==> config.mk <==
export PLATFORM = ihp-sg13g2
export DESIGN_NAME = uart_core
export DESIGN_NICKNAME = d
export VERILOG_FILES = /design/src/rtl/uart_core.sv
export SDC_FILE = /design/constraint.sdc
export NUM_CORES = 1
export LEC_CHECK = 0
export ABC_AREA = 1
export BUFFER_PORTS_ARGS = -buffer_cell sg13g2_buf_2
export CORE_ASPECT_RATIO = 1.2
export CORE_UTILIZATION = 50
export DETAILED_ROUTE_END_ITERATION = 6
export PLACE_DENSITY = 0.71
export SETUP_SLACK_MARGIN = 0.02
export SYNTH_ARGS = -nofsm -noshare
export SYNTH_HDL_FRONTEND = slang
export SYNTH_HIERARCHICAL = 1
export SYNTH_SLANG_ARGS = --single-unit
==> constraint.sdc <==
create_clock -name clk -period 1.1 [get_ports clk]
set_input_delay 0.055 -clock clk [delete_from_list [all_inputs] [get_ports clk]]
set_output_delay 0.055 -clock clk [all_outputs]
set_load 0.01 [all_outputs]
==> src/rtl/uart_core.sv <==
`timescale 1ns/1ps
`default_nettype none
// ============================================================================
//  Module      : uart_core (with helper uart_fifo)
//  Description : Full-duplex UART, 16x oversampling on a programmable baud
//                tick, one first-word-fall-through FIFO per direction.
//  Ports       : clk, reset_n           - clock, async active-low reset
//                rx / tx                - serial in / out (idle high)
//                r_data, rd_uart,       - RX FIFO head, pop, empty flag
//                rx_empty
//                w_data, wr_uart,       - TX FIFO data, push, full flag
//                tx_full
//                TIMER_FINAL_VALUE      - baud divisor (tick every N+1 clk)
//  Revision    : 1.0 - initial release
// ============================================================================

module uart_fifo #(
    parameter int DW = 8,
    parameter int AW = 4
) (
    input  logic          clk,
    input  logic          reset_n,
    input  logic          wr_en,     // caller guarantees no push into a full FIFO without a pop
    input  logic [DW-1:0] wdata,
    input  logic          rd_en,
    output logic [DW-1:0] rdata,
    output logic          full,
    output logic          empty
);
    logic [DW-1:0] r_mem [2**AW];
    logic [AW-1:0] r_wptr, r_rptr;
    logic          r_full, r_empty;
    logic          w_do_rd;
    logic [AW-1:0] w_wptr_nxt, w_rptr_nxt;

    assign w_do_rd    = rd_en & ~r_empty;
    assign w_wptr_nxt = r_wptr + AW'(1);
    assign w_rptr_nxt = r_rptr + AW'(1);
    assign rdata      = r_mem[r_rptr];
    assign full       = r_full;
    assign empty      = r_empty;

    // Storage is intentionally left out of reset.
    always_ff @(posedge clk) begin
        if (wr_en)
            r_mem[r_wptr] <= wdata;
    end

    always_ff @(posedge clk or negedge reset_n) begin
        if (!reset_n) begin
            r_wptr  <= '0;
            r_rptr  <= '0;
            r_full  <= 1'b0;
            r_empty <= 1'b1;
        end else begin
            case ({wr_en, w_do_rd})
                2'b10: begin
                    r_wptr  <= w_wptr_nxt;
                    r_empty <= 1'b0;
                    r_full  <= (w_wptr_nxt == r_rptr);
                end
                2'b01: begin
                    r_rptr  <= w_rptr_nxt;
                    r_full  <= 1'b0;
                    r_empty <= (w_rptr_nxt == r_wptr);
                end
                2'b11: begin
                    r_wptr <= w_wptr_nxt;
                    r_rptr <= w_rptr_nxt;
                end
                default: ;
            endcase
        end
    end
endmodule

module uart_core #(
    parameter int DBIT       = 8,
    parameter int SB_TICK    = 16,
    parameter int ADDR_WIDTH = 4
) (
    input  logic            clk,
    input  logic            reset_n,
    input  logic            rx,
    output logic [DBIT-1:0] r_data,
    input  logic            rd_uart,
    output logic            rx_empty,
    input  logic [DBIT-1:0] w_data,
    input  logic            wr_uart,
    output logic            tx_full,
    output logic            tx,
    input  logic [10:0]     TIMER_FINAL_VALUE
);
    localparam int NW = (DBIT > 1) ? $clog2(DBIT) : 1;
    localparam logic [4:0]    c_sb_last  = 5'(SB_TICK - 1);
    localparam logic [NW-1:0] c_bit_last = NW'(DBIT - 1);

    typedef enum logic [1:0] {ST_IDLE, ST_START, ST_DATA, ST_STOP} state_t;

    // ---------------- baud tick ----------------
    logic [10:0] r_tmr;
    logic        w_s_tick;

    assign w_s_tick = (r_tmr == TIMER_FINAL_VALUE);

    always_ff @(posedge clk or negedge reset_n) begin
        if (!reset_n) r_tmr <= '0;
        else          r_tmr <= w_s_tick ? 11'd0 : r_tmr + 11'd1;
    end

    // ---------------- receiver ----------------
    logic            r_rx_meta, r_rx_sync;
    state_t          r_rx_state;
    logic [4:0]      r_rx_s;
    logic [NW-1:0]   r_rx_n;
    logic [DBIT-1:0] r_rx_b;
    logic            r_rx_done;
    logic            w_rx_full, w_rx_push;

    always_ff @(posedge clk or negedge reset_n) begin
        if (!reset_n) begin
            r_rx_meta <= 1'b1;
            r_rx_sync <= 1'b1;
        end else begin
            r_rx_meta <= rx;
            r_rx_sync <= r_rx_meta;
        end
    end

    always_ff @(posedge clk or negedge reset_n) begin
        if (!reset_n) begin
            r_rx_state <= ST_IDLE;
            r_rx_s     <= '0;
            r_rx_n     <= '0;
            r_rx_b     <= '0;
            r_rx_done  <= 1'b0;
        end else begin
            r_rx_done <= 1'b0;
            case (r_rx_state)
                ST_IDLE: if (!r_rx_sync) begin
                    r_rx_state <= ST_START;
                    r_rx_s     <= '0;
                end
                ST_START: if (w_s_tick) begin
                    // Middle of the start bit: a high line here was a glitch.
                    if (r_rx_s == 5'd7) begin
                        r_rx_s     <= '0;
                        r_rx_n     <= '0;
                        r_rx_state <= r_rx_sync ? ST_IDLE : ST_DATA;
                    end else begin
                        r_rx_s <= r_rx_s + 5'd1;
                    end
                end
                ST_DATA: if (w_s_tick) begin
                    if (r_rx_s == 5'd15) begin
                        r_rx_s <= '0;
                        r_rx_b <= {r_rx_sync, r_rx_b[DBIT-1:1]};
                        if (r_rx_n == c_bit_last) r_rx_state <= ST_STOP;
                        else                      r_rx_n <= r_rx_n + NW'(1);
                    end else begin
                        r_rx_s <= r_rx_s + 5'd1;
                    end
                end
                default: if (w_s_tick) begin
                    // Stop-bit level is not checked; the frame is always kept.
                    if (r_rx_s == c_sb_last) begin
                        r_rx_state <= ST_IDLE;
                        r_rx_done  <= 1'b1;
                    end else begin
                        r_rx_s <= r_rx_s + 5'd1;
                    end
                end
            endcase
        end
    end

    // A full FIFO still takes the byte when a pop happens in the same cycle.
    assign w_rx_push = r_rx_done & (~w_rx_full | (rd_uart & ~rx_empty));

    uart_fifo #(.DW(DBIT), .AW(ADDR_WIDTH)) u_rx_fifo (
        .clk     (clk),
        .reset_n (reset_n),
        .wr_en   (w_rx_push),
        .wdata   (r_rx_b),
        .rd_en   (rd_uart),
        .rdata   (r_data),
        .full    (w_rx_full),
        .empty   (rx_empty)
    );

    // ---------------- transmitter ----------------
    state_t          r_tx_state;
    logic [4:0]      r_tx_s;
    logic [NW-1:0]   r_tx_n;
    logic [DBIT-1:0] r_tx_b;
    logic            r_tx;
    logic            w_tx_done, w_tx_empty;
    logic [DBIT-1:0] w_tx_head, w_tx_shift;

    assign w_tx_shift = r_tx_b >> 1;
    // The head stays queued until its stop bit completes, then is popped.
    assign w_tx_done  = (r_tx_state == ST_STOP) & w_s_tick & (r_tx_s == c_sb_last);
    assign tx         = r_tx;

    always_ff @(posedge clk or negedge reset_n) begin
        if (!reset_n) begin
            r_tx_state <= ST_IDLE;
            r_tx_s     <= '0;
            r_tx_n     <= '0;
            r_tx_b     <= '0;
            r_tx       <= 1'b1;
        end else begin
            case (r_tx_state)
                ST_IDLE: begin
                    r_tx <= 1'b1;
                    if (!w_tx_empty) begin
                        r_tx_state <= ST_START;
                        r_tx_s     <= '0;
                        r_tx_b     <= w_tx_head;
                        r_tx       <= 1'b0;
                    end
                end
                ST_START: if (w_s_tick) begin
                    if (r_tx_s == 5'd15) begin
                        r_tx_state <= ST_DATA;
                        r_tx_s     <= '0;
                        r_tx_n     <= '0;
                        r_tx       <= r_tx_b[0];
                    end else begin
                        r_tx_s <= r_tx_s + 5'd1;
                    end
                end
                ST_DATA: if (w_s_tick) begin
                    if (r_tx_s == 5'd15) begin
                        r_tx_s <= '0;
                        r_tx_b <= w_tx_shift;
                        if (r_tx_n == c_bit_last) begin
                            r_tx_state <= ST_STOP;
                            r_tx       <= 1'b1;
                        end else begin
                            r_tx_n <= r_tx_n + NW'(1);
                            r_tx   <= w_tx_shift[0];
                        end
                    end else begin
                        r_tx_s <= r_tx_s + 5'd1;
                    end
                end
                default: if (w_s_tick) begin
                    if (r_tx_s == c_sb_last) r_tx_state <= ST_IDLE;
                    else                     r_tx_s <= r_tx_s + 5'd1;
                end
            endcase
        end
    end

    uart_fifo #(.DW(DBIT), .AW(ADDR_WIDTH)) u_tx_fifo (
        .clk     (clk),
        .reset_n (reset_n),
        .wr_en   (wr_uart & ~tx_full),
        .wdata   (w_data),
        .rd_en   (w_tx_done),
        .rdata   (w_tx_head),
        .full    (tx_full),
        .empty   (w_tx_empty)
    );
endmodule

`default_nettype wire

After elaboration in Yosys (flattened, before gate mapping):

Memories as Yosys holds them, arrays and structs flattened.
Cells that the tools add are included.

* bits in registers: 71
* input port bits: 24
* output and inout bits: 11
* memories kept: 2
* memory bits (writable): 256
* word-level logic and storage cells: 176

* equality and inequality tests: 38
* add/sub/neg operators: 9
* bitwise gates (word level): 11
* muxes and demuxes: 68
* reduce and logical (&&, ||, !) cells: 27

Memories
* u_rx_fifo.r_mem: words 16, width 8, rd ports 1, clocked after memory_dff 0, wr ports 1, RTL line 30 `logic [DW-1:0] r_mem [2**AW];`
* u_tx_fifo.r_mem: words 16, width 8, rd ports 1, clocked after memory_dff 0, wr ports 1, RTL line 30

Operator list (count)
* $mux W5: 12
* $mux W2: 17
* $mux W3: 10
* $ne A2 B2 Y1 const B: 14
* $mux W8: 3
* $add A4 B1 Y4 const B: 4
* $eq A4 B4 Y1: 4
* $pmux W8 S2: 1
* $reduce_and A8 Y1: 2
* $reduce_bool A2 Y1: 8
* $pmux W5 S3: 1
* $eq A2 B2 Y1 const B: 7
* $mux W1: 13
* $pmux W2 S3: 2
* $pmux W3 S2: 2
* $reduce_and A6 Y1: 2
* $add A11 B1 Y11 const B: 1
* $eq A11 B11 Y1: 1
* $mux W11: 1
* $add A5 B1 Y5 const B: 2
* $eq A5 B4 Y1 const B: 2
* $pmux W5 S2: 1
* $reduce_and A5 Y1: 2
* $reduce_or A2 Y1: 5
* other kinds (17): 36

Longest topological paths before layout:

Gate-level depths: netlist (run 1).

* depth after elaboration: 6
* depth in mapped cells: 15
* gate-level depth less buffers: 15

Hierarchy:

The synthesis (run 1) kept the hierarchy.

Modules (own cells, without submodules)
* uart_fifo at u_rx_fifo: cells each 807, seq. area each 6760.5 µm², area each 12809.6 µm², instances 1
* uart_fifo at u_tx_fifo: cells each 795, seq. area each 6760.5 µm², area each 12733.3 µm², instances 1
* uart_core: cells each 347, seq. area each 2498.4 µm², area each 5058.5 µm², instances 1

Least setup slack after synthesis (run 1):

OpenSTA, ideal clock, no wires.

* kind: register -> register
* start point: reg u_rx_fifo.r_empty, in the netlist u_rx_fifo/empty
* end point: mem u_rx_fifo.r_mem[1][5]
* stages on the path, launching flop included: 10
* library setup time: 0.129 ns
* slack: -0.157 ns
* arrival time: 1.128 ns
* required time: 0.971 ns
* period minus slack after synthesis: 1.257 ns
* cells stage by stage: dfrbpq_1 > inv_1 > nand2b_1 > a21oi_1 > nand3_1 > buf_2 > nand2b_1 > buf_4 > buf_4 > o21ai_1

* longest elaborated chain between the ends: 6

Ends and longest elaborated chain
* start, declared: RTL line 32 `logic r_full, r_empty;`
* start signal, assigned: RTL line 65 `r_empty <= (w_rptr_nxt == r_wptr);`
* $not A1 Y1: RTL line 178 `assign w_rx_push = r_rx_done & (~w_rx_full | (rd_uart & ~rx_empty));`
* $and A1 B1 Y1: RTL line 178
* $or A1 B1 Y1: RTL line 178
* $and A1 B1 Y1: RTL line 178
* named net w_rx_push: RTL line 118 `logic w_rx_full, w_rx_push;`
* $mux W1: RTL line 45 `if (wr_en)`
* $mux W1 (not written as such): RTL line 46 `r_mem[r_wptr] <= wdata;`
* end, declared: RTL line 30

The timed path passes the listed nets, and every way through them passes these cells.

Worst setup path after layout (run 1):

* start point: reg u_rx_fifo.r_rptr[0]
* end point: out r_data[1]

* longest elaborated chain between the ends: 1

Ends and longest elaborated chain
* start, declared: RTL line 31 `logic [AW-1:0] r_wptr, r_rptr;`
* start signal, assigned: RTL line 63 `r_rptr <= w_rptr_nxt;`
* start signal, assigned: RTL line 69 `r_rptr <= w_rptr_nxt;`
* $mem_v2 Z16 W8
* end, declared: RTL line 85 `output logic [DBIT-1:0] r_data,`

Every way passes these cells.

==> results of run 1 <==
[Yosys cell counts]
cell type,n
a21o_1,2
a21oi_1,150
a21oi_2,6
a221oi_1,1
a22oi_1,7
buf_1,32
buf_16,5
buf_2,30
buf_4,13
buf_8,36
dfrbpq_1,327
inv_1,89
inv_2,12
inv_4,6
inv_8,2
mux2_1,6
nand2_1,413
nand2_2,35
nand2b_1,91
nand2b_2,3
nand3_1,165
nand3b_1,2
nand4_1,14
nor2_1,168
nor2_2,31
nor2b_1,27
nor2b_2,1
nor3_1,18
nor3_2,6
o21ai_1,212
or2_1,1
tiehi,2
xnor2_1,27
xor2_1,9
[state kept, by name, indices dropped and copies added (netlist names), 2 cells and up]
| register | cells |
|---|---|
| r_rx_n | 3 |
| u_rx_fifo/r_rptr | 4 |
| r_tx_s | 5 |
| u_rx_fifo/r_wptr | 4 |
| r_tmr | 11 |
| u_tx_fifo/r_rptr | 4 |
| u_rx_fifo/r_mem | 128 |
| u_tx_fifo/r_mem | 128 |
| r_tx_state | 2 |
| r_rx_state | 2 |
| r_rx_s | 5 |
| r_rx_b | 8 |
| r_tx_b | 8 |
| u_tx_fifo/r_wptr | 4 |
| r_tx_n | 3 |
[power by group through the flow]
stage / registers, mW / logic (mW) / clock network, mW
floorplan: 20.3 / 5.61 / 0
finish: 20.7 / 10.2 / 10.5
global placement: 20.6 / 8.14 / 0
detailed placement: 20.7 / 8.33 / 0
global route: 20.8 / 11.2 / 11.0
CTS: 20.6 / 9.07 / 10.6
[through the flow]
stage | TNS, ns | hold WS, ns | worst slack (ns)
finish | -23.68 | 0.115 | -0.293
global route | -42.47 | 0.110 | -0.410
CTS | -22.83 | 0.102 | -0.332
detailed placement | -21.40 | 0.185 | -0.203
global placement | -13.47 | 0.184 | -0.152
floorplan | -1.60 | 0.106 | -0.0501
[routing by layer]
| metal | wire (um) | vias up |
|---|---|---|
| Metal1 | - | 7671 |
| Metal2 | 38100 | 6934 |
| Metal3 | 23300 | 515 |
| Metal4 | 3850 | 7 |
| Metal5 | 54 | - |
[worst max-delay path: cells and delay by family, from the launching register on]
| kind | cells | cell delay [ns] |
|---|---|---|
| AO/OA/AOI/OAI | 1 | 0.10 |
| AND/OR/NAND/NOR | 4 | 0.33 |
| buffers and inverters | 5 | 0.39 |
| flip-flops | 1 | 0.19 |
[final cells by class]
type / count / area (um^2) / share of cell area [%]
Clock buffer: 57 / 2390 / 5.90
Inverter: 109 / 704 / 1.74
Clock inverter: 1 / 5.44 / 0.0134
Tie cell: 256 / 1860 / 4.59
Sequential cell: 327 / 16000 / 39.6
Timing Repair Buffer: 455 / 6310 / 15.6
Multi-Input combinational cell: 1395 / 13200 / 32.6
[worst paths after layout]
| kind | start | endpoint | slack [ns] | cells after the start |
|---|---|---|---|---|
| worst max-delay path | u_rx_fifo/r_rptr[0] | r_data[1] | -0.29 | 10 |
| worst min-delay path | reset_n | r_tx_n[2] | 0.11 | 2 |
| worst max register to register | u_rx_fifo/empty | u_rx_fifo/r_mem[0][3] | -0.22 | 10 |
| worst min register to register | r_rx_meta | r_rx_sync | 0.20 | 0 |
| max in group asynchronous | reset_n | r_tx_s[2] | 0.54 | 5 |
| min in group clk | r_rx_meta | r_rx_sync | 0.20 | 0 |
[cell families after synthesis]
logic type | synth area share, %
simple gates | 26.2
flops | 52.3
xor+xnor | 1.71
compound gates | 11.4
buf+inv | 7.98
other cells | 0.0474
mux | 0.356
[timing repair]
item                                   in CTS  in global routing
setup buffers                              50                 30
pin swaps                                  53                 69
gates resized for setup                   200                204
hold buffers                               10                  0
endpoints found under the hold margin      14                  0
setup endpoints to repair                 229                292
gates cloned                                0                  0
==> flow_metrics.tcl, run 1 <==
set metrics [dict create \
    wl_um 65300 \
    antenna_found_initial 0 \
    synthCells 1949 \
    p_leak_nw 1570 \
    status "finished with violations" \
    tapCellCount 0 \
    post-route-util_pct 67.0 \
    swShare_pct 24.5 \
    p_clk_share_pct 25.4 \
    ant_nets 0 \
    synth-seq-area-share_pct 52.3 \
    min_path_type "in -> async" \
    path_class "reg -> out" \
    fin_skew_ns 0.00676 \
    portBuffers 34 \
    grt_use_metal2_pct 29.5 \
    power.density_nw_per_um2 1020 \
    cts_tree "built" \
    final_cell_mix "nand2_1, dfrbpq_1, tiehi" \
    yosysWarnings 5 \
    vias_per_cell 5.82 \
    combinationalPowerShare_pct 24.7 \
    drv_slew 0 \
    stdcell_area_um2 40500 \
    final_cells 2600 \
    pwr-share-seq_pct 49.8 \
    drive_gt1_share_pct 26.6 \
    route.detailed.drc 0 \
    relSlewSlack_pct 86.4 \
    drt_iter0_drc 904 \
    start_util_pct 50.7 \
    vias 15100 \
    max_freq_ghz 0.718 \
    finalCritPeriodShare_pct 127 \
    grt_pass1_wl_um 98600 \
    area_growth_pct 32.3 \
    die_w_um 261 \
    grt_max_degree 9 \
    ys_ff_latch 327 \
    synth_top_cell_area_share_pct 52.3 \
    ys_top_cells_by_area "dfrbpq_1, nand2_1, o21ai_1" \
    maxCapViolCount 0 \
    grt_overflow 0 \
    path_cells "buf_16 > buf_8 > nand2_2 > inv_4 > buf_8 > a22oi_1 > nand3_1 > nand2_2 > nand2_2 > buf_2" \
    clk_pin_slew_ns 0.03 \
    netlist_area_um2 30600 \
    dp_hpwl_um 48200 \
    use_metal3_pct 13.4 \
    crit_path_end_kind "output port" \
    ios 35 \
    cp_max_fo 8 \
    fillers 2861 \
    required_ns 1.04 \
    cts_buffer_depth 3 \
    place_congestion 0.472 \
    row_count 71 \
    metal4_usage_pct 0.320 \
    n_antenna_cell 0 \
    cp_common_cell "nand2_2" \
    p_int_mw 31.3 \
    drv_fanout 0 \
    nets 2618 \
    grt.busiest_layer "Metal2" \
    post-route-min-period_ns 1.39 \
    cpMaxStageDelayCell "dfrbpq_2" \
    dpl.cell_count 2461 \
    fp.dieArea_um2 79800 \
    rsz0062_at_grt "yes" \
    setup_slack_ns -0.293 \
    synth_top_area_cell "dfrbpq_1" \
    first_pass_iters 5 \
    total_power_mw 41.4 \
    p_sw_mw 10.2 \
    h-tree-depth 3 \
    syn_avg_cell_area_um2 15.7 \
    critPathLaunchType "flip-flop" \
    tightest_slew_ns 0.342 \
    ys_types 34 \
    post_dp_cell_area_um2 35000 \
    finalSetupViolations 205 \
    violations "setup timing" \
    cts.sinks 327 \
    first_global_vias 14400 \
    clk_latency_ns 0.33 \
    final_hold_viol_count 0 \
    die_h_um 306 \
    clock-root-buffer "buf_8" \
    slowest_delay_ns 0.19 \
    ir_drop_uv 36100 \
    coreArea_um2 60400 \
    grtUsageTotal_pct 10.4 \
    worst-endpoint-arrival_ns 1.34 \
    cts-buffers-inserted 50 \
    routedWlPerCell_um 25.1 \
]
No activity file was read; power rests on OpenSTA's default activity.
==> inputs of run 2 (changes only) <==
Settings changed: CELL_PAD_IN_SITES_DETAIL_PLACEMENT from default to 0, CELL_PAD_IN_SITES_GLOBAL_PLACEMENT from default to 1, CORE_ASPECT_RATIO 1.2 to default, CORE_UTILIZATION 50 to 45, PLACE_DENSITY 0.71 to default, PLACE_DENSITY_LB_ADDON from default to 0.1.
==> run 2 against run 1 <==
Compared with the run above:
- the flow still finishes with violations (setup timing)
- core utilization decreased by 7.0 points
- sequential power hardly changed
- first-iteration DRC count decreased by 15%
- highest routed layer is now Metal4
- setup slack better by 0.017 ns
- largest power group unchanged
- die area increased by 9.6%
==> flow_metrics.tcl, run 2 (same netlist as run 1, synthesis figures left out) <==
set metrics [dict create \
    r2r-end "u_tx_fifo/empty" \
    nets 2615 \
    path_class "reg -> out" \
    fp.dieArea_um2 87500 \
    largestRegisters "u_rx_fifo/r_mem: 128 flops, u_tx_fifo/r_mem: 128 flops, r_tmr: 11 flops" \
    wl_um 63500 \
    final_hold_viol_count 0 \
    finalCritPeriodShare_pct 125 \
    violations "setup timing" \
    power.density_nw_per_um2 1020 \
    grt_max_degree 9 \
    die_h_um 296 \
    relSlewSlack_pct 86.2 \
    rsz0062_at_grt "yes" \
    clock-root-buffer "buf_8" \
    grt_use_metal2_pct 24.4 \
    hp-start "rd_uart" \
    p_leak_nw 1960 \
    final_cells 2597 \
    stdcell_area_um2 40100 \
    p_sw_mw 9.91 \
    cts-buffers-inserted 50 \
    worst-endpoint-arrival_ns 1.32 \
    finalSetupViolations 182 \
    tightest_slew_ns 0.345 \
    cp_max_fo 7 \
    cts_buffer_depth 3 \
    ios 35 \
    cts.sinks 327 \
    drt_iter0_drc 769 \
    final_common_cell "nand2_1" \
    final_cell_mix "nand2_1, dfrbpq_1, tiehi" \
    status "finished with violations" \
    die_w_um 296 \
    grt.busiest_layer "Metal2" \
    start_util_pct 45.8 \
    post-route-min-period_ns 1.38 \
    row_count 68 \
    route.detailed.drc 0 \
    reg2reg_depth 11 \
    post_dp_cell_area_um2 35300 \
    maxCapViolCount 0 \
    n_antenna_cell 0 \
    h-tree-depth 3 \
    required_ns 1.04 \
    coreArea_um2 66900 \
    reg2reg_setup_slack_ns -0.21 \
    crit-reg2reg-launch "r_tmr[3]" \
    ir_drop_uv 46800 \
    dp_hpwl_um 47800 \
    dpl.cell_count 2477 \
    portBuffers 34 \
    drv_fanout 0 \
    grt_pass1_wl_um 96900 \
    antenna_found_initial 0 \
    crit_end "r_data[2]" \
    wl_metal2_um 36800 \
    place_congestion 0.460 \
    fin_skew_ns 0.00708 \
    total_power_mw 41.0 \
    critPathLaunchType "flip-flop" \
    p_clk_share_pct 25.7 \
    tapCellCount 0 \
    wl_metal4_um 1830 \
    metal4_usage_pct 0.248 \
    cts_tree "built" \
    swShare_pct 24.1 \
    first_pass_iters 4 \
    clk_latency_ns 0.33 \
    crit_path_end_kind "output port" \
    combinationalPowerShare_pct 24.0 \
    p_int_mw 31.1 \
    min_path_type "in -> reg" \
    area_growth_pct 31.1 \
    crit_start "u_rx_fifo/r_rptr[0]" \
    max_freq_ghz 0.727 \
    setup_slack_ns -0.276 \
    vias_per_cell 5.52 \
    dr_wl_metal3_um 24900 \
    drv_slew 0 \
    use_metal3_pct 13.5 \
    pwr-share-seq_pct 50.3 \
    routedWlPerCell_um 24.4 \
    ant_nets 0 \
    drive_gt1_share_pct 26.1 \
    grtUsageTotal_pct 9.24 \
    first_global_vias 14500 \
    clk_pin_slew_ns 0.03 \
    grt_overflow 0 \
    vias 14300 \
]
## run 2: changes by cell type in the layout (fill, tap and decap cells not counted), sizes merged
cell,change
buf,-3
## run 2: per-layer routing
layer   part of all wire, %  vias up
Metal5                    0        -
Metal3                   39      221
Metal1                    -     7676
Metal2                   58     6447
Metal4                  2.9        0
## run 2: worst min-delay path by stage
| stage | slack (ns) | endpoint | depth (start not counted) |
|---|---|---|---|
| 2_1_floorplan | 0.11 | r_rx_meta | 1 |
| 3_3_place_gp | 0.16 | r_rx_meta | 2 |
| 3_5_place_dp | 0.17 | r_rx_meta | 2 |
| 4_1_cts | 0.05 | u_rx_fifo/r_rptr[0] | 4 |
| 5_1_grt | 0.06 | u_rx_fifo/r_rptr[0] | 4 |
| 6_report | 0.09 | u_rx_fifo/r_rptr[0] | 4 |
## run 2: final cells by class
| class | count | area, um^2 |
|---|---|---|
| clock buffer | 57 | 2390 |
| clock inverter | 1 | 5.44 |
| fill | 3558 | 26700 |
| inverter | 109 | 686 |
| multi-input combinational | 1395 | 13000 |
| sequential | 327 | 16000 |
| tie | 256 | 1860 |
| timing repair buffer | 452 | 6110 |
## run 2: what timing repair did
item                                    4_1_cts  5_1_grt
pin swaps                                    50       48
hold buffers                                 10        0
endpoints found under the setup margin      213      268
endpoints found under the hold margin        15        0
setup buffers                                38       36
resized for setup                           187      156
## run 2: worst max-delay path: stages, from the launching register on
cell	delay [ns]
dfrbpq_2	0.20
buf_8	0.10
buf_2	0.10
o21ai_1	0.08
a21oi_1	0.13
nor2_2	0.07
nor2_1	0.06
buf_2	0.10
nand2_2	0.05
nand2_2	0.03
buf_2	0.08
## run 2: metrics by stage
stage	setup TNS [ns]	hold WS, ns	utilization [%]	setup WS, ns
after floorplan	-1.60	0.106	-	-0.0501
after global placement	-13.38	0.162	52.7	-0.184
after detailed placement	-16.10	0.168	52.7	-0.278
after CTS	-19.62	0.0534	58.4	-0.336
after global routing	-37.35	0.0568	60.0	-0.411
final	-20.07	0.0913	60.0	-0.276
## run 2: power by group through the flow
stage,sequential [mW],combinational [mW],clock [mW]
global route,20.9,10.9,11.1
CTS,20.6,9.20,10.7
floorplan,20.3,5.61,0
finish,20.6,9.83,10.6
global placement,20.7,8.39,0
detailed placement,20.7,8.51,0
==> inputs of run 3 (changes only) <==
Settings changed: CELL_PAD_IN_SITES_DETAIL_PLACEMENT 0 to default, CELL_PAD_IN_SITES_GLOBAL_PLACEMENT 1 to default, CORE_UTILIZATION 45 to 50, PLACE_DENSITY from default to 0.71, PLACE_DENSITY_LB_ADDON 0.1 to default.
==> run 3 against run 2 <==
Compared with the run above:
- the flow still finishes with violations (setup timing)
- setup slack improved by 0.012 ns
- largest power group unchanged
- routed wire length fell by 1.8%
- core utilization is 5.7 points higher
- power increased by 0.34%
- critical path type unchanged
- cell area is 0.74% lower
- non-clock buffer count fell by 22
==> flow_metrics.tcl, run 3 (same netlist as run 1, synthesis figures left out) <==
set metrics [dict create \
    pwr-share-seq_pct 50.2 \
    drv_fanout 0 \
    largestRegisters "u_rx_fifo/r_mem: 128 flops, u_tx_fifo/r_mem: 128 flops, r_tmr: 11 flops" \
    post-place-ws_ns -0.231 \
    first_global_vias 14500 \
    wl_um 62400 \
    fillers 2941 \
    clock-root-buffer "buf_8" \
    tapCellCount 0 \
    final_cell_mix "nand2_1, dfrbpq_1, tiehi" \
    cp_max_fo 6 \
    rsz0062_at_grt "yes" \
    slowest_delay_ns 0.18 \
    max_freq_ghz 0.733 \
    cts-buffers-inserted 50 \
    coreArea_um2 60600 \
    drt_iter0_drc 928 \
    p_leak_nw 1610 \
    relSlewSlack_pct 88.1 \
    nets 2593 \
    violations "setup timing" \
    vias 14800 \
    p_sw_mw 10.0 \
    path_cells "buf_8 > inv_8 > nor2_2 > buf_8 > nand2_2 > nand3_1 > nor2_2 > nor2_2 > nand2_2 > nand2_2 > buf_2" \
    n_antenna_cell 0 \
    fin_skew_ns 0.00913 \
    drive_gt1_share_pct 25.7 \
    dp_hpwl_um 45800 \
    grt_pass1_wl_um 95600 \
    stdcell_area_um2 39800 \
    antenna_found_initial 0 \
    post-route-min-period_ns 1.36 \
    finalSetupViolations 184 \
    place_congestion 0.466 \
    clk_pin_slew_ns 0.03 \
    ant_nets 0 \
    swShare_pct 24.3 \
    status "finished with violations" \
    power.density_nw_per_um2 1030 \
    tightest_slew_ns 0.299 \
    setup-tns-final_ns -23.34 \
    final_hold_viol_count 0 \
    area_growth_pct 30.1 \
    post_dp_cell_area_um2 34700 \
    route.detailed.drc 0 \
    cp_top_family "simple AND/OR/NAND/NOR gates" \
    crit_path_end_kind "output port" \
    p_int_mw 31.2 \
    finalCritPeriodShare_pct 124 \
    final_common_cell "nand2_1" \
    row_count 65 \
    vias_per_cell 5.76 \
    clk_latency_ns 0.32 \
    setup_slack_ns -0.264 \
    combinationalPowerShare_pct 24.4 \
    cts_tree "built" \
    cpMaxStageDelayCell "dfrbpq_2" \
    worst-endpoint-arrival_ns 1.31 \
    p_clk_share_pct 25.4 \
    cts_buffer_depth 3 \
    fp.dieArea_um2 79700 \
    ios 35 \
    die_w_um 282 \
    grt_max_degree 9 \
    required_ns 1.04 \
    dpl.cell_count 2430 \
    first_pass_iters 5 \
    grtUsageTotal_pct 9.89 \
    cts.sinks 327 \
    grt_overflow 0 \
    critPathLaunchType "flip-flop" \
    path_class "reg -> out" \
    portBuffers 34 \
    crit_buf_inv 4 \
    start_util_pct 50.5 \
    drv_slew 0 \
    ir_drop_uv 31500 \
    min_path_type "in -> async" \
    h-tree-depth 3 \
    maxCapViolCount 0 \
    final_cells 2575 \
    die_h_um 282 \
    routedWlPerCell_um 24.2 \
]
## run 3: routing by layer
metal / vias to the layer above / routed length (um) / track usage (%)
Metal4: 2 / 2430 / 0.0323
Metal3: 392 / 23800 / 14.1
Metal1: 7626 / - / -
Metal2: 6815 / 36100 / 26.8
Metal5: - / 2 / 0
## run 3: final timing paths
kind | startpoint | to | slack (ns) | cells past startpoint
setup / recovery | u_rx_fifo/r_rptr[1] | r_data[1] | -0.26 | 11
hold / removal | reset_n | u_rx_fifo/r_rptr[1] | 0.06 | 1
setup reg to reg | u_rx_fifo/empty | u_rx_fifo/r_mem[11][0] | -0.20 | 11
hold reg to reg | r_rx_meta | r_rx_sync | 0.19 | 0
max in group asynchronous | reset_n | u_tx_fifo/r_wptr[2] | 0.74 | 3
min in group clk | wr_uart | u_tx_fifo/r_wptr[0] | 0.18 | 5
## run 3: cell type report
cell class / instances / area, um^2 / share of cell area (%)
Sequential cell: 327 / 16000 / 40.3
Multi-Input combinational cell: 1395 / 13100 / 32.9
Timing Repair Buffer: 430 / 5710 / 14.3
Clock buffer: 57 / 2390 / 6.00
Tie cell: 256 / 1860 / 4.67
Inverter: 109 / 713 / 1.79
Clock inverter: 1 / 5.44 / 0.0137
## run 3: stage by stage
step                hold WS, ns  utilization, %  power, mW
global route             0.0432            65.7       42.8
detailed placement        0.167            57.3       28.8
floorplan                 0.106               -       25.9
CTS                      0.0433            63.5       40.2
finish                   0.0563            65.7       41.2
global placement          0.165            57.3       28.6
## run 3: power by group through the flow
stage | combinational, mW | sequential (mW) | clock (mW)
global placement | 7.97 | 20.6 | 0
CTS | 9.05 | 20.6 | 10.5
finish | 10.1 | 20.7 | 10.5
floorplan | 5.61 | 20.3 | 0
global route | 11.0 | 20.8 | 10.9
detailed placement | 8.16 | 20.7 | 0
## run 3: timing repair
item	CTS	global route
setup buffers	45	40
hold endpoints to repair	13	0
setup endpoints to repair	235	299
hold buffers	10	0
pin swaps	81	68
resized for setup	161	202
